## src/rtl/loader_pkg.sv

```systemverilog
// Shared types and constants for the boot-time instruction loader.
package loader_pkg;
  typedef enum logic [1:0] {HEADER, PAYLOAD, DONE, ERROR} loader_state_t;

  localparam int unsigned BYTES_PER_WORD = 4;
  localparam int unsigned HEADER_BYTES   = 4;
endpackage

```

## src/rtl/instruction_loader_if.sv

```systemverilog
// Byte-stream input and instruction-memory write port of the loader.
interface instruction_loader_if;
  logic [7:0]  iByte;
  logic        iByteValid;
  logic        oByteReady;
  logic        oWrEn;
  logic [31:0] oWrAddr;
  logic [31:0] oWrData;

  modport slave  (input iByte, iByteValid, output oByteReady, oWrEn, oWrAddr, oWrData);
  modport master (output iByte, iByteValid, input oByteReady, oWrEn, oWrAddr, oWrData);
endinterface

```

## src/rtl/instruction_loader_byte_packer.sv

```systemverilog
// Little-endian byte-to-word packer; the completing byte is merged combinationally
// so the full word is available on the same edge that accepts it.
module byte_packer
  import loader_pkg::*;
(
  input  logic        clk,
  input  logic        rst,
  input  logic        acc,
  input  logic        clr,
  input  logic [7:0]  din,
  output logic [8*BYTES_PER_WORD-1:0] word,
  output logic        word_done
);
  localparam int unsigned IW = $clog2(BYTES_PER_WORD);

  logic [IW-1:0]                     idx_q;
  logic [8*(BYTES_PER_WORD-1)-1:0]   sr_q;

  always_ff @(posedge clk) begin
    if (rst || clr) begin
      idx_q <= '0;
      sr_q  <= '0;
    end else if (acc) begin
      idx_q <= idx_q + 1'b1;
      sr_q  <= {din, sr_q[8*(BYTES_PER_WORD-1)-1:8]};
    end
  end

  assign word      = {din, sr_q};
  assign word_done = acc && (idx_q == IW'(BYTES_PER_WORD - 1));
endmodule

```

## src/rtl/instruction_loader.sv

```systemverilog
// Boot loader: header word count, then payload words written to instruction memory
// at consecutive addresses; CPU held in reset until the last write has committed.
module instruction_loader
  import loader_pkg::*;
#(
  parameter int unsigned ADDR_WIDTH = 12,
  parameter int unsigned DATA_WIDTH = 32,
  parameter logic [31:0] BASE_ADDR  = 32'h0000_0000
) (
  input  logic iClk,
  input  logic iRst,
  input  logic iStart,
  output logic oCpuHold,
  output logic oDone,
  output logic oError,
  instruction_loader_if.slave bus
);
  localparam logic [32:0] CAP = 33'd1 << ADDR_WIDTH;

  loader_state_t         state_q, state_d;
  logic [ADDR_WIDTH:0]   widx_q;
  logic [31:0]           count_q;
  logic                  wr_en_q;
  logic [31:0]           wr_addr_q;
  logic [DATA_WIDTH-1:0] wr_data_q;
  logic                  hold_q, done_q, err_q;

  logic        ready, acc, start_ok, last_word;
  logic [31:0] pk_word;
  logic        pk_done;

  assign ready     = !iRst && (state_q == HEADER || state_q == PAYLOAD);
  assign acc       = bus.iByteValid && ready;
  assign start_ok  = iStart && (state_q == DONE || state_q == ERROR);
  assign last_word = (32'(widx_q) + 32'd1) == count_q;

  byte_packer u_pack (
    .clk       (iClk),
    .rst       (iRst),
    .acc       (acc),
    .clr       (start_ok),
    .din       (bus.iByte),
    .word      (pk_word),
    .word_done (pk_done)
  );

  always_comb begin
    state_d = state_q;
    unique case (state_q)
      HEADER: if (pk_done) begin
        if (pk_word == 32'd0)             state_d = DONE;
        else if ({1'b0, pk_word} > CAP)   state_d = ERROR;
        else                              state_d = PAYLOAD;
      end
      PAYLOAD: if (pk_done && last_word)  state_d = DONE;
      DONE, ERROR: if (iStart)            state_d = HEADER;
      default:                            state_d = HEADER;
    endcase
  end

  always_ff @(posedge iClk) begin
    if (iRst) begin
      state_q   <= HEADER;
      widx_q    <= '0;
      count_q   <= '0;
      wr_en_q   <= 1'b0;
      wr_addr_q <= BASE_ADDR;
      wr_data_q <= '0;
      hold_q    <= 1'b1;
      done_q    <= 1'b0;
      err_q     <= 1'b0;
    end else begin
      state_q <= state_d;
      wr_en_q <= 1'b0;
      // Status lags the state by one edge so the CPU is released only after
      // the final write pulse; a restart takes effect on its own edge.
      if (start_ok) begin
        widx_q  <= '0;
        count_q <= '0;
        hold_q  <= 1'b1;
        done_q  <= 1'b0;
        err_q   <= 1'b0;
      end else begin
        hold_q  <= state_q != DONE;
        done_q  <= state_q == DONE;
        err_q   <= state_q == ERROR;
      end
      if (state_q == HEADER && pk_done)
        count_q <= pk_word;
      if (state_q == PAYLOAD && pk_done) begin
        wr_en_q   <= 1'b1;
        wr_addr_q <= BASE_ADDR + (32'(widx_q) << 2);
        wr_data_q <= pk_word;
        widx_q    <= widx_q + 1'b1;
      end
    end
  end

  assign bus.oByteReady = ready;
  assign bus.oWrEn      = wr_en_q;
  assign bus.oWrAddr    = wr_addr_q;
  assign bus.oWrData    = wr_data_q;
  assign oCpuHold       = hold_q;
  assign oDone          = done_q;
  assign oError         = err_q;
endmodule

```

## src/flat_wrapper.sv

```systemverilog
// flat-port wrapper written by rule: the top's interface ports become plain ports
module instruction_loader_flat import loader_pkg::*;
#(
  parameter int unsigned ADDR_WIDTH = 12,
  parameter int unsigned DATA_WIDTH = 32,
  parameter logic [31:0] BASE_ADDR  = 32'h0000_0000
)
  (iClk, iRst, iStart, oCpuHold, oDone, oError, bus_iByte, bus_iByteValid, bus_oByteReady, bus_oWrEn, bus_oWrAddr, bus_oWrData);
  instruction_loader_if bus_i ();
  input  logic iClk;
  input  logic iRst;
  input  logic iStart;
  output logic oCpuHold;
  output logic oDone;
  output logic oError;
  input wire logic [$bits(bus_i.iByte)-1:0] bus_iByte;
  input wire logic [$bits(bus_i.iByteValid)-1:0] bus_iByteValid;
  output wire logic [$bits(bus_i.oByteReady)-1:0] bus_oByteReady;
  output wire logic [$bits(bus_i.oWrEn)-1:0] bus_oWrEn;
  output wire logic [$bits(bus_i.oWrAddr)-1:0] bus_oWrAddr;
  output wire logic [$bits(bus_i.oWrData)-1:0] bus_oWrData;
  assign bus_i.iByte = bus_iByte;
  assign bus_i.iByteValid = bus_iByteValid;
  assign bus_oByteReady = bus_i.oByteReady;
  assign bus_oWrEn = bus_i.oWrEn;
  assign bus_oWrAddr = bus_i.oWrAddr;
  assign bus_oWrData = bus_i.oWrData;
  instruction_loader #(.ADDR_WIDTH(ADDR_WIDTH), .DATA_WIDTH(DATA_WIDTH), .BASE_ADDR(BASE_ADDR)) u_core (.iClk(iClk), .iRst(iRst), .iStart(iStart), .oCpuHold(oCpuHold), .oDone(oDone), .oError(oError), .bus(bus_i));
endmodule
```

## config.mk

```make
export PLATFORM = ihp-sg13g2
export DESIGN_NAME = instruction_loader_flat
export DESIGN_NICKNAME = d
export VERILOG_FILES = /design/src/rtl/loader_pkg.sv /design/src/rtl/instruction_loader_if.sv /design/src/rtl/instruction_loader_byte_packer.sv /design/src/rtl/instruction_loader.sv /design/src/flat_wrapper.sv
export SDC_FILE = /design/constraint.sdc
export NUM_CORES = 1
export LEC_CHECK = 0
export BUFFER_PORTS_ARGS = -buffer_cell sg13g2_buf_4
export CELL_PAD_IN_SITES_DETAIL_PLACEMENT = 2
export CELL_PAD_IN_SITES_GLOBAL_PLACEMENT = 2
export CORE_ASPECT_RATIO = 0.8
export CORE_UTILIZATION = 35
export CTS_CLUSTER_DIAMETER = 60
export DETAILED_ROUTE_END_ITERATION = 12
export PLACE_DENSITY = 0.9
export SLEW_MARGIN = 25
export SYNTH_ARGS = -nofsm -noshare
export SYNTH_HDL_FRONTEND = slang
export SYNTH_SLANG_ARGS = --single-unit
export TNS_END_PERCENT = 20
```

## constraint.sdc

```tcl
create_clock -name iClk -period 1.6 [get_ports iClk]
set_clock_uncertainty 0.2 [all_clocks]
set_input_delay 0.48 -clock iClk [delete_from_list [all_inputs] [get_ports iClk]]
set_output_delay 0.48 -clock iClk [all_outputs]
set_load 0.02 [all_outputs]
```

## ihp-sg13g2_excerpts/config.mk

```make
# Excerpt of ihp-sg13g2/config.mk
# A value set with ?= is a default, which the design's own settings replace.
export DONT_USE_CELLS += \
sg13g2_lgcp_1 \
sg13g2_sighold \
sg13g2_slgcp_1 \
sg13g2_dfrbp_2
export MIN_ROUTING_LAYER    ?= Metal2
export MAX_ROUTING_LAYER    ?= Metal5
```

## ihp-sg13g2_excerpts/tech.lef

```lef
# Excerpt of ihp-sg13g2/lef/sg13g2_tech.lef
LAYER Metal2
  TYPE ROUTING ;
  DIRECTION VERTICAL ;
  PITCH 0.48 ;
  WIDTH 0.20 ;
END Metal2
LAYER Metal3
  TYPE ROUTING ;
  DIRECTION HORIZONTAL ;
  PITCH 0.42 ;
  WIDTH 0.20 ;
END Metal3
LAYER Metal4
  TYPE ROUTING ;
  DIRECTION VERTICAL ;
  PITCH 0.48 ;
  WIDTH 0.20 ;
END Metal4
LAYER Metal5
  TYPE ROUTING ;
  DIRECTION HORIZONTAL ;
  PITCH 0.42 ;
  WIDTH 0.20 ;
END Metal5
# Excerpt of ihp-sg13g2/lef/sg13g2_stdcell.lef
SITE CoreSite
  CLASS CORE ;
  SIZE 0.48 BY 3.78 ;
END CoreSite
```

## ihp-sg13g2_excerpts/setRC.tcl

```tcl
# Excerpt of ihp-sg13g2/setRC.tcl
# kohm/um and pF/um, for estimates until the routed wires are extracted.
set_layer_rc -layer Metal2 -resistance 2.53519E-03 -capacitance 1.69121E-04
set_layer_rc -layer Metal3 -resistance 1.54329E-03 -capacitance 1.82832E-04
set_layer_rc -layer Metal4 -resistance 6.31424E-04 -capacitance 1.66454E-04
set_layer_rc -layer Metal5 -resistance 6.84051E-04 -capacitance 8.57431E-05
set_wire_rc -signal -resistance 2.07259E-03 -capacitance 1.73072E-04
set_wire_rc -clock -resistance 2.48603E-03 -capacitance 1.44812E-04
```

## ihp-sg13g2_excerpts/cells.lib

```liberty
/* Excerpt of the cell library that the flow read, with its values unchanged. Cells: for some kinds
   of gate, the type with the most total area after synthesis (run 1). Some cells of the worst setup
   path after layout (run 1) are included. Delay tables are given for some arcs of that path. The
   other tables are samples, cut to their first index points. Everything else is left out. */
/* ihp-sg13g2/lib/sg13g2_stdcell_typ_1p20V_25C.lib */
library (sg13g2_stdcell_typ_1p20V_25C) {
  delay_model : table_lookup;
  capacitive_load_unit (1,pf);
  leakage_power_unit : "1pW";
  time_unit : "1ns";
  voltage_unit : "1V";
  nom_temperature : 25;
  nom_voltage : 1.2;
  operating_conditions (sg13g2_stdcell_typ_1p20V_25C) {
    process : 1;
    temperature : 25;
    voltage : 1.2;
  }
  power_lut_template (POWER_7x7ds1) {
    variable_1 : input_transition_time;
    variable_2 : total_output_net_capacitance;
  }
  lu_table_template (TIMING_DELAY_7x7ds1) {
    variable_1 : input_net_transition;
    variable_2 : total_output_net_capacitance;
  }
  power_lut_template (passive_POWER_7x1ds1) {
    variable_1 : input_transition_time;
  }
  cell (sg13g2_a21oi_1) {
    area : 9.072;
    cell_leakage_power : 114.477;
    pin (Y) {
      direction : "output";
      function : "!((A1*A2)+B1)";
    }
    pin (A1) {
      direction : "input";
      capacitance : 0.00301392;
    }
    pin (A2) {
      direction : "input";
      capacitance : 0.00304949;
    }
    pin (B1) {
      direction : "input";
      capacitance : 0.00287829;
    }
  }
  cell (sg13g2_dfrbpq_1) {
    area : 48.9888;
    cell_leakage_power : 510.516;
    pin (Q) {
      direction : "output";
      function : "IQ";
      timing () {
        related_pin : "CLK";
        timing_sense : non_unate;
        timing_type : rising_edge;
        cell_rise (TIMING_DELAY_7x7ds1) {
          index_1 ("0.0186, 0.0966, 0.174, 0.3294, 0.6408, 1.263, 2.5074");
          index_2 ("0.001, 0.0234, 0.039, 0.0648, 0.108, 0.18, 0.3");
          values ( \
            "0.156312, 0.221556, 0.264872, 0.336742, 0.456284, 0.655461, 0.98727", \
            "0.193883, 0.259702, 0.303134, 0.374646, 0.494267, 0.693571, 1.02603", \
            "0.219552, 0.28525, 0.328671, 0.400172, 0.519756, 0.718981, 1.05283", \
            "0.258003, 0.323679, 0.367198, 0.438686, 0.558207, 0.75734, 1.0894", \
            "0.313349, 0.378983, 0.422406, 0.494019, 0.613563, 0.812697, 1.14462", \
            "0.389671, 0.455303, 0.498808, 0.570266, 0.689911, 0.889149, 1.22102", \
            "0.492522, 0.55849, 0.601935, 0.673454, 0.793027, 0.992345, 1.32417" \
          );
        }
      }
    }
    pin (CLK) {
      direction : "input";
      capacitance : 0.00276968;
      internal_power () {
        rise_power (passive_POWER_7x1ds1) {
          index_1 ("0.0186, 0.0966");
          values ( \
            "0.0110468, 0.0106605" \
          );
        }
      }
    }
    pin (D) {
      direction : "input";
      capacitance : 0.00141962;
    }
    pin (RESET_B) {
      direction : "input";
      capacitance : 0.00508666;
    }
    ff (IQ,IQN) {
      clear : "RESET_B'";
      clocked_on : "CLK";
      next_state : "D";
    }
  }
  cell (sg13g2_nand2_1) {
    area : 7.2576;
    cell_leakage_power : 81.2456;
    pin (Y) {
      direction : "output";
      function : "!(A*B)";
      internal_power () {
        related_pin : "B";
        rise_power (POWER_7x7ds1) {
          index_1 ("0.0186, 0.0966");
          index_2 ("0.001, 0.0234");
          values ( \
            "0.00191815, 0.00206323", \
            "0.00176814, 0.00192937" \
          );
        }
      }
    }
    pin (A) {
      direction : "input";
      capacitance : 0.00288593;
    }
    pin (B) {
      direction : "input";
      capacitance : 0.00297812;
    }
  }
  cell (sg13g2_o21ai_1) {
    area : 9.072;
    pin (Y) {
      direction : "output";
      function : "!((A1+A2)*B1)";
      timing () {
        related_pin : "A2";
        timing_sense : negative_unate;
        timing_type : combinational;
        cell_rise (TIMING_DELAY_7x7ds1) {
          index_1 ("0.0186, 0.0966, 0.174, 0.3294, 0.6408, 1.263, 2.5074");
          index_2 ("0.001, 0.0234, 0.039, 0.0648, 0.108, 0.18, 0.3");
          values ( \
            "0.0584838, 0.216364, 0.323736, 0.501108, 0.797254, 1.29094, 2.11355", \
            "0.0878974, 0.251992, 0.359716, 0.537206, 0.834034, 1.32767, 2.1505", \
            "0.108542, 0.286795, 0.394957, 0.572486, 0.869307, 1.3633, 2.186", \
            "0.138326, 0.351492, 0.466028, 0.646014, 0.942668, 1.43697, 2.25916", \
            "0.182284, 0.454787, 0.590403, 0.787454, 1.09313, 1.58775, 2.4096", \
            "0.246029, 0.602823, 0.773941, 1.01491, 1.36082, 1.8818, 2.7062", \
            "0.341258, 0.812032, 1.03885, 1.34698, 1.78162, 2.39048, 3.28783" \
          );
        }
      }
    }
    pin (A1) {
      direction : "input";
      capacitance : 0.00337155;
    }
    pin (A2) {
      direction : "input";
      capacitance : 0.0033406;
    }
    pin (B1) {
      direction : "input";
      capacitance : 0.00320963;
    }
  }
}
```

# [After elaboration in Yosys (flattened, before gate mapping)]
# Cells that the tools add are included.
# Widths: inputs -> output; s select.
[word_totals] regBits=122 in_bits=12 word_cells=53
[classes] n_addsub=3 order_cmp=1 n_eq_ne=9 muxes=11 reduce_logical=18
[op_table] operator="$mux 32" count=2
[op_table] operator="$eq 32x32->1" count=1
[op_table] operator="$gt 32x13->1 const B" count=1
[op_table] operator="$logic_not 32->1" count=1
[op_table] operator="$mux 13" count=2
[op_table] operator="$add 13x1->14 const B" count=1
[op_table] operator="$add 13x1->13 const B" count=1
[op_table] operator="$mux 2" count=5
[op_table] operator="$logic_and 1x1->1" count=7
[op_table] operator="$eq 2x2->1 const B" count=3
[op_table] operator="$ne 2x2->1 const B" count=3
[op_table] operator="$pmux 2 s3" count=1
[op_table] operator="$reduce_bool 2->1" count=2
[op_table] operator="$reduce_or 2->1" count=2
[op_table] operator="$logic_or 1x1->1" count=3
[op_table] operator="$reduce_and 3->1" count=1
[op_table] operator="$add 2x1->2 const B" count=1
[op_table] operator="$eq 2x1->1 const B" count=1
[op_table] operator="$logic_not 2->1" count=1
[op_table] operator="$ne 2x1->1 const B" count=1
[op_table] operator="$logic_not 1->1" count=1
[op_table] operator="$mux 1" count=1

# [Depth between registers and ports, before layout]
# Gate-level depths: netlist (run 1).
[depth] depth_word=8 ltp_mapped=11 mapped_depth_nobuf=7

# [Hierarchy]
# A second synthesis (run 1) with hierarchy kept.
[hier_totals] hier_cells=700 hier_area_um2=11477.8
[modules_own_cells] mod="instruction_loader" instances=1 cells_per_inst=577 area_each_um2=9142.7 seq_area_each_um2=4702.9
[modules_own_cells] mod="byte_packer" instances=1 cells_per_inst=123 area_each_um2=2335.1 seq_area_each_um2=1273.7

# [Worst setup path after synthesis (run 1)]
# Ideal clock, no wire load.
[synth_timing] path_type="input to register" start="input iRst" end="register u_core.widx_q[9]" setup_ns=0.126 t_arrival_ns=1.347 required_ns=1.274 path_slack_ns=-0.073 stages=8 path_buffers=3 path_cell_list="nor2_2 nand4_1 buf_2 nand2b_1 buf_4 buf_4 or4_1 a21oi_1"
[synth_via] elab_chain_len=6 word_cells_on_any_way=7
[synth_rtl] element="start, declared" line="flat_wrapper.sv:11" rtl="input logic iRst;"
[synth_rtl] element="$logic_not 1->1" line="instruction_loader.sv:32" rtl="assign ready = !iRst && (state_q == HEADER || state_q == PAYLOAD);"
[synth_rtl] element="$logic_and 1x1->1" line="instruction_loader.sv:32"
[synth_rtl] element="$logic_and 1x1->1" line="instruction_loader.sv:33" rtl="assign acc = bus.iByteValid && ready;"
[synth_rtl] element="$logic_and 1x1->1" line="instruction_loader_byte_packer.sv:30" rtl="assign word_done = acc && (idx_q == IW'(BYTES_PER_WORD - 1));"
[synth_rtl] element="$logic_and 1x1->1" line="instruction_loader.sv:90" rtl="if (state_q == PAYLOAD && pk_done) begin"
[synth_rtl] element="$mux 13 or $reduce_bool 2->1 (tied branches)"
[synth_rtl] element="end signal, assigned" line="instruction_loader.sv:94" rtl="widx_q <= widx_q + 1'b1;"
[synth_rtl] element="end, declared" line="instruction_loader.sv:21" rtl="logic [ADDR_WIDTH:0] widx_q;"
# Parallel ways exist; a longest one is shown, timed or not.
# A chain may end at the register's enable or synchronous reset.

# [Final worst setup path (run 1)]
[layout_timing] start="register u_core.widx_q[3]" end="register u_core.state_q[1]"
[layout_via] elab_chain_len=5
[layout_rtl] element="$add 13x1->14" line="instruction_loader.sv:35" rtl="assign last_word = (32'(widx_q) + 32'd1) == count_q;"
[layout_rtl] element="$eq 32x32->1" line="instruction_loader.sv:35"
[layout_rtl] element="$logic_and 1x1->1" line="instruction_loader.sv:55" rtl="PAYLOAD: if (pk_done && last_word) state_d = DONE;"
[layout_rtl] element="$ne 2x2->1 (no source line)"
[layout_rtl] element="$reduce_and 3->1 (no source line)"
[layout_rtl] element="end signal, assigned" line="instruction_loader.sv:73" rtl="state_q <= state_d;"
[layout_rtl] element="end, declared" line="instruction_loader.sv:20" rtl="loader_state_t state_q, state_d;"
# No other way between the ends.

# [The excerpt's cells in the synthesized netlist (run 1)]
[synth_cell_usage] lib_cell="dfrbpq_1" count=122 area_um2=5976.6
[synth_cell_usage] lib_cell="nand2_1" count=185 area_um2=1342.7
[synth_cell_usage] lib_cell="a21oi_1" count=124 area_um2=1124.9
[synth_cell_usage] lib_cell="o21ai_1" count=19 area_um2=172.4
[synth_cell_usage] lib_cell="types not in the excerpt (31)" count=251 area_um2=2527.4
[synth_cell_usage] lib_cell="all cells" count=701 area_um2=11144.0

# [Slew, load and delay along the final worst setup path (run 1)]
# Loads are pin plus wire capacitance. Wire resistance can move a delay away from a plain table lookup.
[layout_launch] path_type="register to register" launch_clk_at_ns=0.3698
[layout_arcs] lib_cell="dfrbpq_1" arc="CLK->Q" edges="rise->rise" wire_delay_in_ns=0.0000 input_transition_ns=0.0229 fanout=2 load_cap_pF=0.0096 arc_delay_ns=0.1834
[layout_arcs] lib_cell="buf_2" arc="A->X" edges="rise->rise" wire_delay_in_ns=0.0001 input_transition_ns=0.0486 fanout=6 load_cap_pF=0.0428 arc_delay_ns=0.1342
[layout_arcs] lib_cell="and4_1" arc="D->X" edges="rise->rise" wire_delay_in_ns=0.0012 input_transition_ns=0.0962 fanout=3 load_cap_pF=0.0161 arc_delay_ns=0.2235
[layout_arcs] lib_cell="nand3_1" arc="B->Y" edges="rise->fall" wire_delay_in_ns=0.0002 input_transition_ns=0.0882 fanout=1 load_cap_pF=0.0044 arc_delay_ns=0.0983
[layout_arcs] lib_cell="a221oi_1" arc="B2->Y" edges="fall->rise" wire_delay_in_ns=0.0000 input_transition_ns=0.0899 fanout=1 load_cap_pF=0.0073 arc_delay_ns=0.1900
[layout_arcs] lib_cell="o21ai_1" arc="B1->Y" edges="rise->fall" wire_delay_in_ns=0.0001 input_transition_ns=0.1573 fanout=2 load_cap_pF=0.0099 arc_delay_ns=0.1119
[layout_arcs] lib_cell="or4_1" arc="A->X" edges="fall->fall" wire_delay_in_ns=0.0000 input_transition_ns=0.0887 fanout=1 load_cap_pF=0.0050 arc_delay_ns=0.2253
[layout_arcs] lib_cell="o21ai_1" arc="A2->Y" edges="fall->rise" wire_delay_in_ns=0.0000 input_transition_ns=0.0478 fanout=1 load_cap_pF=0.0020 arc_delay_ns=0.0764
[layout_capture] t_arrival_ns=1.6145 required_ns=1.6471 path_slack_ns=0.0326

==> metrics.md, run 1 <==
| Metric | Value |
|---|---|
| Status | `finished with violations` |
| Violated checks | `fanout limit` |
| Synthesis warning total | `1` |
| Minimum clock period after layout | `1.57 ns` |
| Sequential area share after synthesis | `53.6%` |
| Synthesized area | `0.0111 mm2` |
| Avg Cell Area, Syn | `15.9 um2` |
| Total GRT Usage | `8.75%` |
| Fin. max-slew vios | `0` |
| # diodes | `0` |
| WL Metal3 | `11900 um` |
| Max Cap Viol | `0` |
| Row count | `41` |
| CTS root buf | `buf_8` |
| Largest family of logic cells by synthesized area | `simple AND/OR/NAND/NOR gates` |
| CTS clk-pin slew, worst paths | `0.03 ns` |
| Crit-path most repeated cell | `o21ai_1` |
| Die Width | `235 um` |
| Endpoint, Worst Hold | `u_core.bus.oWrData[30]$_SDFFE_PP0P_` |
| Worst-Skew Late Latency | `0.37 ns` |
| Worst slew margin | `88.3%` |
| TAP cells | `0` |
| R2R Setup Slk | `0.03 ns` |
| Hold Startpoint | `bus_iByte[6]` |
| CP startpoint kind | `register` |
| Final Cycle Share | `98.0%` |
| Worst r2r path cells | `7` |
| HPWL after DPL | `21400 um` |
| # port buffers | `61` |
| Die area | `0.0456 mm2` |
| Drt pass-1 iters | `4` |
| Leakage | `1060 nW` |
| CTS Hold Buffers Added | `0` |
| Area delta synth->final | `35.5%` |
| CTS buffer count | `49` |
| Reg area | `0.00598 mm2` |
| Peak Freq | `638 MHz` |
| Global route overflow | `0` |
| Vias in the first global route | `6185` |
| Placer Congestion | `0.482` |
| Core Area | `0.0309 mm2` |
| Initial Util | `36.1%` |
| Worst hold path type | `input pin to register` |
| Detailed Route WL | `29600 um` |
| CTS H-Tree Depth | `5` |
| CP Max Fanout | `6` |
| Pwr/cell area | `569 mW/mm2` |
| Area after DPL | `0.0135 mm2` |
| Fillers | `2001` |
| CP arrival | `1.61 ns` |
| Final Cell Area | `0.0151 mm2` |
| Yosys top cell by area | `dfrbpq_1` |
| Crit path buffers/inverters | `1` |
| Largest net degree at the start of global routing | `17` |
| Slowest cell delay on critical path | `0.23 ns` |
| # DRC | `0` |
| Highest metal used | `Metal4` |
| I/O pins | `81` |
| # setup viols final | `0` |
| Family with the most delay on the worst path | `simple AND/OR/NAND/NOR gates` |
| Flops & latches, synth | `122` |
| Critical R2R Launch | `u_core.widx_q[3]$_SDFFE_PP0P_` |
| Worst R2R End | `u_core.state_q[1]$_SDFFE_PP0P_` |
| Worst slew pin tran | `0.294 ns` |
| Initial antenna violation count | `0` |
| Crit path from | `u_core.widx_q[3]$_SDFFE_PP0P_` |
| Hold Path Depth | `3` |
| Post-layout util | `48.9%` |
| Commonest non-fill, non-tap cell in the layout | `nand2_1` |
| First DRT Iteration DRCs | `202` |
| Prevailing post-synth register cell | `dfrbpq_1` |
| RSZ-0062 raised after global routing | `true` |
| Most frequent cells in the layout | `nand2_1, a21oi_1, tiehi` |
| Final nets | `1001` |
| Share of the synthesized area in the top cell type | `53.6%` |
| Vias/cell | `5.58` |
| Post-synthesis compound-gate area fraction | `12.4%` |
| Ranking of synthesized cells by area | `dfrbpq_1, nand2_1, a21oi_1` |
| First-pass GRT wire length | `46200 um` |
| TNS Setup | `0 ns` |
| Simple-gate share of the synthesized area | `23.6%` |
| Clk sinks | `122` |
| Crit Path Class | `register to register` |
| Slowest CP cell | `or4_1` |
| Wire length on Metal4 | `495 um` |
| Worst vdd ir | `9.42 mV` |
| Stages on worst setup path | `7` |
| Vias | `5537` |
| Worst-path cell chain | `buf_2 > and4_1 > nand3_1 > a221oi_1 > o21ai_1 > or4_1 > o21ai_1` |
| CP Data Required Time | `1.65 ns` |
| Final Hold Viols | `0` |
| Max-fanout violation count | `1` |
| XOR/XNOR share of the synthesized area | `2.08%` |
| DRT antenna net count | `0` |
| Share of layout cells above drive strength 1 | `16.9%` |
| Mux contribution to synthesized area | `0.651%` |
| Post-synthesis cell type count | `35` |
| Multi-input logic area | `0.00433 mm2` |
| Mapped Cells | `701` |
| Clk buf depth | `3` |
| CTS tree | `done` |
| Die H | `195 um` |
| CP endpoint kind | `register` |
| Metal2 wire length | `17200 um` |
| WL per Instance | `29.8 um` |
-- cells by family (layout without fill, tap and decap cells) --
group,count (synthesis),in the layout
XOR/XNOR,16,16
AND/OR/NAND/NOR,315,315
multiplexers,4,4
AO/OA/AOI/OAI,149,149
buffers and inverters,93,246
other,2,141
flip-flops,122,122
-- repair_timing --
item | in CTS | in global routing
endpoints found under the hold margin | 0 | 0
gates resized for setup | 3 | 10
setup buffers | 2 | 4
pin swaps | 3 | 7
endpoints found under the setup margin | 3 | 6
-- layer usage --
layer / vias to the layer above / track usage [%]
Metal1: 2874 / -
Metal5: - / 0
Metal3: 71 / 12.8
Metal4: 0 / 0.0937
Metal2: 2592 / 23.2
-- worst max path at each step --
stage / endpoint / slack (ns)
finish: u_core.state_q[1]$_SDFFE_PP0P_ / 0.03
global route: u_core.state_q[0]$_SDFFE_PP0P_ / -0.05
CTS: bus_oByteReady / 0.003
detailed placement: u_core.bus.oWrData[19]$_SDFFE_PP0P_ / -0.21
global placement: u_core.widx_q[5]$_SDFFE_PP0P_ / -0.15
floorplan: u_core.widx_q[9]$_SDFFE_PP0P_ / -0.06
-- cell type report --
| class | instances | area share (%) |
|---|---|---|
| flip-flops and latches | 122 | 39.6 |
| multi-input cells | 484 | 28.7 |
| clock inverters | 6 | 0.216 |
| repair buffers | 180 | 14.3 |
| inverters | 11 | 0.409 |
| clock buffers | 49 | 9.96 |
| tie cells | 141 | 6.78 |
-- metrics by stage --
| stage | hold slack [ns] | instances | total power [mW] | setup slack, ns |
|---|---|---|---|---|
| 2_1_floorplan | 0.0816 | 840 | 4.32 | -0.0604 |
| 3_3_place_gp | 0.0899 | 932 | 4.39 | -0.153 |
| 3_5_place_dp | 0.0972 | 932 | 4.40 | -0.208 |
| 4_1_cts | 0.0770 | 989 | 8.63 | 0.00327 |
| 5_1_grt | 0.0721 | 993 | 8.84 | -0.0536 |
| 6_report | 0.0991 | 993 | 8.60 | 0.0326 |
-- where the power goes --
part,switching [mW],internal (mW)
clock network,1.24,2.97
logic,0.152,0.0592
registers,0.0172,4.15
total,1.41,7.19
-- flip-flops by register name, indices dropped and copies added (netlist names), 2 cells and up --
name / flops
u_core.widx_q: 13
u_core.u_pack.idx_q: 2
u_core.bus.oWrData: 32
u_core.bus.oWrAddr: 13
u_core.count_q: 32
u_core.u_pack.sr_q: 24
u_core.state_q: 2
-- synthesized netlist by cell type, types with 3 or more instances --
cell type	count
mux2_1	4
nand3b_1	7
o21ai_1	19
or2_1	6
buf_2	17
dfrbpq_1	122
or3_1	4
xor2_1	6
buf_4	7
and3_1	5
and2_1	6
nand2_1	185
nor2_1	18
xnor2_1	10
nand2b_1	4
nor2_2	3
buf_1	53
nand4_1	7
or4_1	3
nor3_1	3
nand3_1	42
nor2b_1	4
a21oi_1	124
inv_1	10
buf_8	4
a221oi_1	3
nor4_1	16
-- worst register-to-register path, stage by stage (launching register included) --
cell,delay [ns]
dfrbpq_1,0.18
buf_2,0.13
and4_1,0.22
nand3_1,0.10
a221oi_1,0.19
o21ai_1,0.11
or4_1,0.23
o21ai_1,0.08
No activity file was read; power rests on OpenSTA's default activity.
==> run 2: changes to the inputs <==
==> constraint.sdc (replaced) <==
create_clock -name iClk -period 1.4 [get_ports iClk]
set_clock_uncertainty 0.2 [all_clocks]
set_input_delay 0.42 -clock iClk [delete_from_list [all_inputs] [get_ports iClk]]
set_output_delay 0.42 -clock iClk [all_outputs]
set_load 0.02 [all_outputs]
==> run 2 against run 1 <==
  * Die area is the same
  * Critical path depth is 1 lower
  * Critical endpoint unchanged
  * Sequential cell count stayed put
  * Core utilization grew 2.8 points
  * Largest power group unchanged
  * Non-clock buffer count increased by 58
  * The flow finishes with violations (fanout limit, setup timing)
  * Combinational power rose by 46%
  * Final area grew 5.7%
  * Critical path type unchanged
  * Global-route usage rose by 1.5 points
==> metrics.md, run 2 (synthesis gave the netlist of run 1 again) <==
| Metric | Value |
|---|---|
| R2R Setup Slk | `-0.34 ns (-0.37 ns)` |
| Vias in the first global route | `6714 (+8.6%)` |
| Detailed Route WL | `37300 um (+26%)` |
| Global route overflow | `0 (unchanged)` |
| Total power | `9.98 mW (+16%)` |
| Worst slew margin | `87.5% (-0.81 points)` |
| Minimum clock period after layout | `1.74 ns (+0.172 ns)` |
| CTS root buf | `buf_8` |
| Max Cap Viol | `0 (unchanged)` |
| # setup viols final | `75 (+75)` |
| Vias | `6319 (+14%)` |
| HPWL after DPL | `22700 um (+6.1%)` |
| # diodes | `0 (unchanged)` |
| Core Area | `0.0309 mm2 (unchanged)` |
| CP Max Fanout | `2 (-4)` |
| Share of layout cells above drive strength 1 | `21.3% (+4.4 points)` |
| CP startpoint kind | `register` |
| Slowest CP cell | `nand4_1` |
| Place WS | `-0.318 ns (-0.110 ns)` |
| RSZ-0062 raised after global routing | `true` |
| Total GRT Usage | `10.2% (+1.5 points)` |
| Worst slew pin tran | `0.314 ns (+0.0203 ns)` |
| Worst R2R End | `u_core.state_q[1]$_SDFFE_PP0P_` |
| Wire length on Metal4 | `1510 um (+210%)` |
| Most frequent cells in the layout | `nand2_1, tiehi, dfrbpq_1` |
| Final Cell Area | `0.0160 mm2 (+5.7%)` |
| Worst-Skew Late Latency | `0.39 ns (+0.02 ns)` |
| CP arrival | `1.78 ns (+0.17 ns)` |
| Critical R2R Launch | `u_core.count_q[17]$_SDFFE_PP0P_` |
| Internal power | `8.24 mW (+15%)` |
| Placed cells | `980 (+5.2%)` |
| CTS H-Tree Depth | `5 (unchanged)` |
| TNS Setup | `-3.60 ns (-3.60 ns)` |
| Initial antenna violation count | `0 (unchanged)` |
| Drt pass-1 iters | `4 (unchanged)` |
| CTS Hold Buffers Added | `0 (unchanged)` |
| Logic pwr share | `3.1% (+0.6 points)` |
| Post-route setup slack | `-0.339 ns (-0.372 ns)` |
| WL Metal3 | `13500 um (+13%)` |
| Fin. max-slew vios | `0 (unchanged)` |
| Die Width | `235 um (unchanged)` |
| First DRT Iteration DRCs | `434 (+110%)` |
| Initial Util | `36.1% (unchanged)` |
| Crit Path Class | `register to register` |
| Clk buf depth | `3 (unchanged)` |
| DRT antenna net count | `0 (unchanged)` |
| Worst hold path type | `register to register` |
| Hold Startpoint | `u_core.bus.oWrAddr[8]$_SDFFE_PP0P_` |
| Row count | `41 (unchanged)` |
| Hold Path Depth | `2 (-1)` |
| I/O pins | `81 (unchanged)` |
| CP endpoint kind | `register` |
| Post-layout util | `51.7% (+2.8 points)` |
| First-pass GRT wire length | `52900 um (+15%)` |
| # DRC | `0 (unchanged)` |
| # port buffers | `61 (unchanged)` |
| Final nets | `1059 (+5.8%)` |
| Area after DPL | `0.0138 mm2 (+2.8%)` |
| Leakage | `1030 nW (-2.9%)` |
| CTS buffer count | `49 (unchanged)` |
| TAP cells | `0 (unchanged)` |
| Commonest non-fill, non-tap cell in the layout | `nand2_1` |
| Status | `finished with violations` |
| Worst vdd ir | `9.34 mV (-0.76%)` |
| Worst-path cell chain | `nor4_1 > nand4_1 > a221oi_1 > o21ai_1 > or4_1 > o21ai_1` |
| Max-fanout violation count | `1 (unchanged)` |
| Worst r2r path cells | `6 (-1)` |
| Hold slack final | `0.101 ns (+0.00160 ns)` |
| Die area | `0.0456 mm2 (unchanged)` |
| Pwr/cell area | `626 mW/mm2 (+9.9%)` |
| WL per Instance | `35.5 um (+19%)` |
| Non-Filler Instances | `1051 (+5.8%)` |
| Clk sinks | `122 (unchanged)` |
| CTS clk-pin slew, worst paths | `0.03 ns (about the same)` |
| Endpoint, Worst Hold | `u_core.bus.oWrAddr[8]$_SDFFE_PP0P_` |
| Peak Freq | `575 MHz (-9.9%)` |
| Die H | `195 um (unchanged)` |
| Slowest cell delay on critical path | `0.28 ns (+0.05 ns)` |
| Power share of the sequential group | `47.7% (-0.8 points)` |
| Metal2 wire length | `22300 um (+30%)` |
| Vias/cell | `6.01 (+7.8%)` |
| Switching portion of total power | `17.4% (+1.0 points)` |
| Clock power frac | `49.3% (+0.3 points)` |
| Placer Congestion | `0.480 (-0.31%)` |
| Crit-path most repeated cell | `o21ai_1` |
| Psw | `1.74 mW (+23%)` |
| Largest net degree at the start of global routing | `17 (unchanged)` |
| Final Hold Viols | `0 (unchanged)` |
| CTS tree | `done` |
| CP Data Required Time | `1.44 ns (-0.21 ns)` |
| Area delta synth->final | `43.1%` |
| Violated checks | `fanout limit, setup timing` |
| Final Cycle Share | `124% (+26 points)` |
## run 2: repair_timing
item	in CTS	in global routing
setup buffers	10	10
setup endpoints to repair	28	94
gates resized for setup	28	62
pin swaps	16	14
## run 2: worst max-delay path by stage
stage | slack, ns | depth (start not counted) | to | from
after floorplan | -0.20 | 9 | u_core.widx_q[9]$_SDFFE_PP0P_ | iRst
after global placement | -0.23 | 9 | u_core.bus.oWrData[10]$_SDFFE_PP0P_ | iRst
after detailed placement | -0.32 | 9 | u_core.bus.oWrData[7]$_SDFFE_PP0P_ | iRst
after CTS | -0.19 | 7 | u_core.state_q[1]$_SDFFE_PP0P_ | u_core.widx_q[4]$_SDFFE_PP0P_
after global routing | -0.39 | 9 | u_core.state_q[1]$_SDFFE_PP0P_ | u_core.widx_q[2]$_SDFFE_PP0P_
final | -0.34 | 6 | u_core.state_q[1]$_SDFFE_PP0P_ | u_core.count_q[17]$_SDFFE_PP0P_
## run 2: layout make-up
| cell class | count | area, um2 |
|---|---|---|
| clock buffers | 49 | 1500 |
| multi-input cells | 484 | 4430 |
| tie cells | 141 | 1020 |
| repair buffers | 238 | 2900 |
| clock inverters | 6 | 32.7 |
| flip-flops and latches | 122 | 5980 |
| inverters | 11 | 72.6 |
| fillers | 1937 | 14900 |
## run 2: routing by layer
metal	up-vias	global-route usage, %	part of all wire (%)
Metal5	-	0	0
Metal4	0	0.253	4.1
Metal3	184	13.9	36
Metal2	3146	28.1	60
Metal1	2989	-	-
## run 2: power by group through the flow
stage	clock network (mW)	registers (mW)	logic (mW)
final	4.92	4.76	0.309
after global routing	5.16	4.76	0.333
after CTS	4.90	4.76	0.267
after detailed placement	0	4.79	0.252
after global placement	0	4.79	0.244
after floorplan	0	4.79	0.139
## run 2: worst max-delay path, delay by kind of cell (launching register included)
kind	cells	cell delay, ns
compound gates	3	0.42
flops	1	0.20
simple gates	3	0.78
==> run 3: changes to the inputs <==
--- a/config.mk
+++ b/config.mk
@@ -12,9 +12,10 @@
 export CORE_UTILIZATION = 35
 export CTS_CLUSTER_DIAMETER = 60
 export DETAILED_ROUTE_END_ITERATION = 12
-export PLACE_DENSITY = 0.9
+export PLACE_DENSITY = 0.89
 export SLEW_MARGIN = 25
 export SYNTH_ARGS = -nofsm -noshare
 export SYNTH_HDL_FRONTEND = slang
+export SYNTH_HIERARCHICAL = 1
 export SYNTH_SLANG_ARGS = --single-unit
 export TNS_END_PERCENT = 20
==> run 3 against run 2 <==
  * The flow still finishes with violations (fanout limit, setup timing)
  * Sequential share of layout area fell by 2.3 points
  * Sequential power barely moved
  * Synthesized area rose by 3.0%
  * Maximum frequency fell by 7.7%
  * Cell count rose by 3.4%
  * Non-clock buffer count rose by 40
  * Synthesized cell count fell by 0.14%
  * Worst hold slack improved by 0.0047 ns
  * Critical endpoint is now u_core/state_q[0]$_SDFFE_PP0P_
  * Largest cell class unchanged
==> metrics.md, run 3 <==
| Metric | Value |
|---|---|
| Yosys top cell by area | `dfrbpq_1` |
| # setup viols final | `113 (+51%)` |
| Ranking of synthesized cells by area | `dfrbpq_1, nand2_1, a21oi_1` |
| CP Data Required Time | `1.43 ns (about the same)` |
| Mapped Cells | `700 (-0.14%)` |
| Drt pass-1 iters | `5 (+1)` |
| # diodes | `0 (unchanged)` |
| Core Area | `0.0321 mm2 (+3.9%)` |
| RSZ-0062 raised after global routing | `true` |
| Clk buf depth | `3 (unchanged)` |
| CTS tree | `done` |
| Violated checks | `fanout limit, setup timing` |
| Die Width | `237 um (+1.3%)` |
| Avg Cell Area, Syn | `16.4 um2 (+3.1%)` |
| Commonest non-fill, non-tap cell in the layout | `buf_1` |
| Fillers | `1950 (+0.67%)` |
| Multi-input logic area | `0.00480 mm2 (+8.5%)` |
| WL Metal3 | `17500 um (+30%)` |
| Post-synthesis cell type count | `39 (+11%)` |
| Final Cell Area | `0.0171 mm2 (+7.3%)` |
| Row count | `42 (+2.4%)` |
| Psw | `1.83 mW (+4.9%)` |
| Largest net degree at the start of global routing | `17 (unchanged)` |
| Area after DPL | `0.0142 mm2 (+2.3%)` |
| CTS clk-pin slew, worst paths | `0.03 ns (about the same)` |
| R2R Setup Slk | `-0.48 ns (-0.14 ns)` |
| Synth top cells by count | `nand2_1, dfrbpq_1, a21oi_1` |
| Post-route setup slack | `-0.484 ns (-0.145 ns)` |
| Prevailing post-synth register cell | `dfrbpq_1` |
| Clk sinks | `122 (unchanged)` |
| Worst hold path type | `register to register` |
| Synthesis warning total | `5 (+4)` |
| Final Hold Viols | `0 (unchanged)` |
| Status | `finished with violations` |
| CP arrival | `1.91 ns (+0.13 ns)` |
| Count leader, synth | `nand2_1` |
| CTS root buf | `buf_8` |
| Logic pwr share | `3.3% (+0.2 points)` |
| WL per Instance | `43.0 um (+21%)` |
| Final Cycle Share | `135% (+10 points)` |
| TAP cells | `0 (unchanged)` |
| I/O pins | `81 (unchanged)` |
| CTS buffer count | `49 (unchanged)` |
| CTS Hold Buffers Added | `0 (unchanged)` |
| Minimum clock period after layout | `1.88 ns (+0.145 ns)` |
| Die H | `197 um (+1.2%)` |
| Share of the synthesized area in the top cell type | `52.1% (-1.6 points)` |
| Max Cap Viol | `0 (unchanged)` |
| Die area | `0.0468 mm2 (+2.5%)` |
| Global route overflow | `0 (unchanged)` |
| Initial antenna violation count | `0 (unchanged)` |
| Pwr/cell area | `589 mW/mm2 (-6.0%)` |
| HPWL after DPL | `23700 um (+4.6%)` |
| Share of layout cells above drive strength 1 | `31.5% (+10 points)` |
| First-pass GRT wire length | `62600 um (+18%)` |
| Metal2 wire length | `25200 um (+13%)` |
| Total GRT Usage | `12.3% (+2.1 points)` |
| Peak Freq | `531 MHz (-7.7%)` |
| Initial Util | `35.8% (-0.32 points)` |
| Worst slew margin | `86.4% (-1.1 points)` |
| Leakage | `1060 nW (+3.5%)` |
| # DRC | `0 (unchanged)` |
| CP endpoint kind | `register` |
| Max-fanout violation count | `1 (unchanged)` |
| Switching portion of total power | `18.1% (+0.68 points)` |
| Total power | `10.1 mW (+0.92%)` |
| Area delta synth->final | `49.1%` |
| Worst vdd ir | `11.5 mV (+23%)` |
| Vias | `7102 (+12%)` |
| DRT antenna net count | `0 (unchanged)` |
| CTS H-Tree Depth | `5 (unchanged)` |
| Placer Congestion | `0.486 (+1.1%)` |
| Sequential area share after synthesis | `52.1% (-1.6 points)` |
| Power share of the sequential group | `47.2% (-0.5 points)` |
| # port buffers | `61 (unchanged)` |
| Crit Path Class | `register to register` |
| Detailed Route WL | `46800 um (+25%)` |
| Worst slew pin tran | `0.341 ns (+0.0265 ns)` |
| CP Max Fanout | `4 (+2)` |
| CP startpoint kind | `register` |
| Reg area | `0.00603 mm2 (+0.70%)` |
| Worst-Skew Late Latency | `0.39 ns (about the same)` |
| Synthesized area | `0.0115 mm2 (+3.0%)` |
| Internal power | `8.25 mW (about the same)` |
| Vias in the first global route | `7170 (+6.8%)` |
| Most frequent cells in the layout | `buf_1, nand2_1, tiehi` |
| First DRT Iteration DRCs | `661 (+52%)` |
| Vias/cell | `6.53 (+8.7%)` |
| Clock power frac | `49.5% (+0.2 points)` |
| Highest metal used | `Metal5` |
| Flops & latches, synth | `122 (unchanged)` |
| Wire length on Metal4 | `3900 um (+160%)` |
| Final nets | `1095 (+3.4%)` |
| Fin. max-slew vios | `0 (unchanged)` |
-- run 3: cell count changes in the layout (fill, tap and decap cells not counted), moves of 21 or more --
cell | before | now
nand2_1 | 179 | 124
a21oi_1 | 111 | 59
nand2_2 | 6 | 42
a21oi_2 | 13 | 46
buf_8 | 63 | 94
buf_1 | 97 | 126
buf_4 | 76 | 53
dfrbpq_1 | 118 | 95
dfrbpq_2 | 4 | 27
nand2b_1 | 4 | 25
-- run 3: path summary, 6_finish.rpt --
kind	from	end	cells past startpoint
max	u_core/state_q[1]$_SDFFE_PP0P_	u_core/state_q[0]$_SDFFE_PP0P_	11
max reg2reg	u_core/state_q[1]$_SDFFE_PP0P_	u_core/state_q[0]$_SDFFE_PP0P_	11
min reg2reg	u_core/bus.oWrData[11]$_SDFFE_PP0P_	u_core/bus.oWrData[11]$_SDFFE_PP0P_	2
min	u_core/bus.oWrData[11]$_SDFFE_PP0P_	u_core/bus.oWrData[11]$_SDFFE_PP0P_	2
-- run 3: routing by layer --
metal	track usage (%)	vias to the layer above
Metal5	0	-
Metal4	0.963	6
Metal3	16.8	397
Metal2	32.9	3642
Metal1	-	3057
-- run 3: kinds of logic after synthesis --
kind of cell,count (synthesis),synth area share (%)
compound gates,134,11.6
xor+xnor,18,2.28
buf+inv,96,9.25
flops,122,52.1
mux,4,0.648
other cells,3,0.190
simple gates,323,23.9
-- run 3: power by group through the flow --
stage	Clock [mW]	Sequential (mW)	Combinational [mW]
finish	4.99	4.75	0.334
CTS	4.92	4.75	0.278
floorplan	0	4.79	0.184
global placement	0	4.79	0.241
global route	5.21	4.75	0.357
detailed placement	0	4.79	0.249
-- run 3: what timing repair did --
item	4_1_cts	5_1_grt
setup endpoints to repair	110	133
resized for setup	109	103
pin swaps	37	19
setup buffers	23	24
-- run 3: critical path, cell delays in order (launching register included) --
cell and delay [ns]:
dfrbpq_2 0.19, nor2_2 0.08, and2_2 0.13, and3_1 0.13, nor2b_2 0.17, buf_1 0.11, nor2b_2 0.14, buf_8 0.11
buf_1 0.07, o21ai_1 0.12, and3_1 0.14, a221oi_1 0.14
-- run 3: final cells by class --
| class | instances | share of cell area (%) |
|---|---|---|
| clock buffer | 49 | 8.79 |
| clock inverter | 6 | 0.191 |
| inverter | 12 | 0.456 |
| multi-input combinational | 479 | 28.1 |
| sequential | 122 | 35.2 |
| tie | 141 | 5.98 |
| timing repair buffer | 278 | 21.3 |
-- run 3: stage by stage --
step                      setup slack [ns]  hold slack [ns]  cells  setup TNS (ns)  util [%]
final                               -0.484            0.105   1087          -27.21      53.4
after global routing                -0.595           0.0943   1087          -28.65      53.4
after CTS                           -0.311            0.101   1075          -14.47      51.3
after detailed placement            -0.562           0.0972    999          -48.49      44.1
after floorplan                     -0.511           0.0802    838          -41.79         -
after global placement              -0.417           0.0913    999          -40.19      44.1
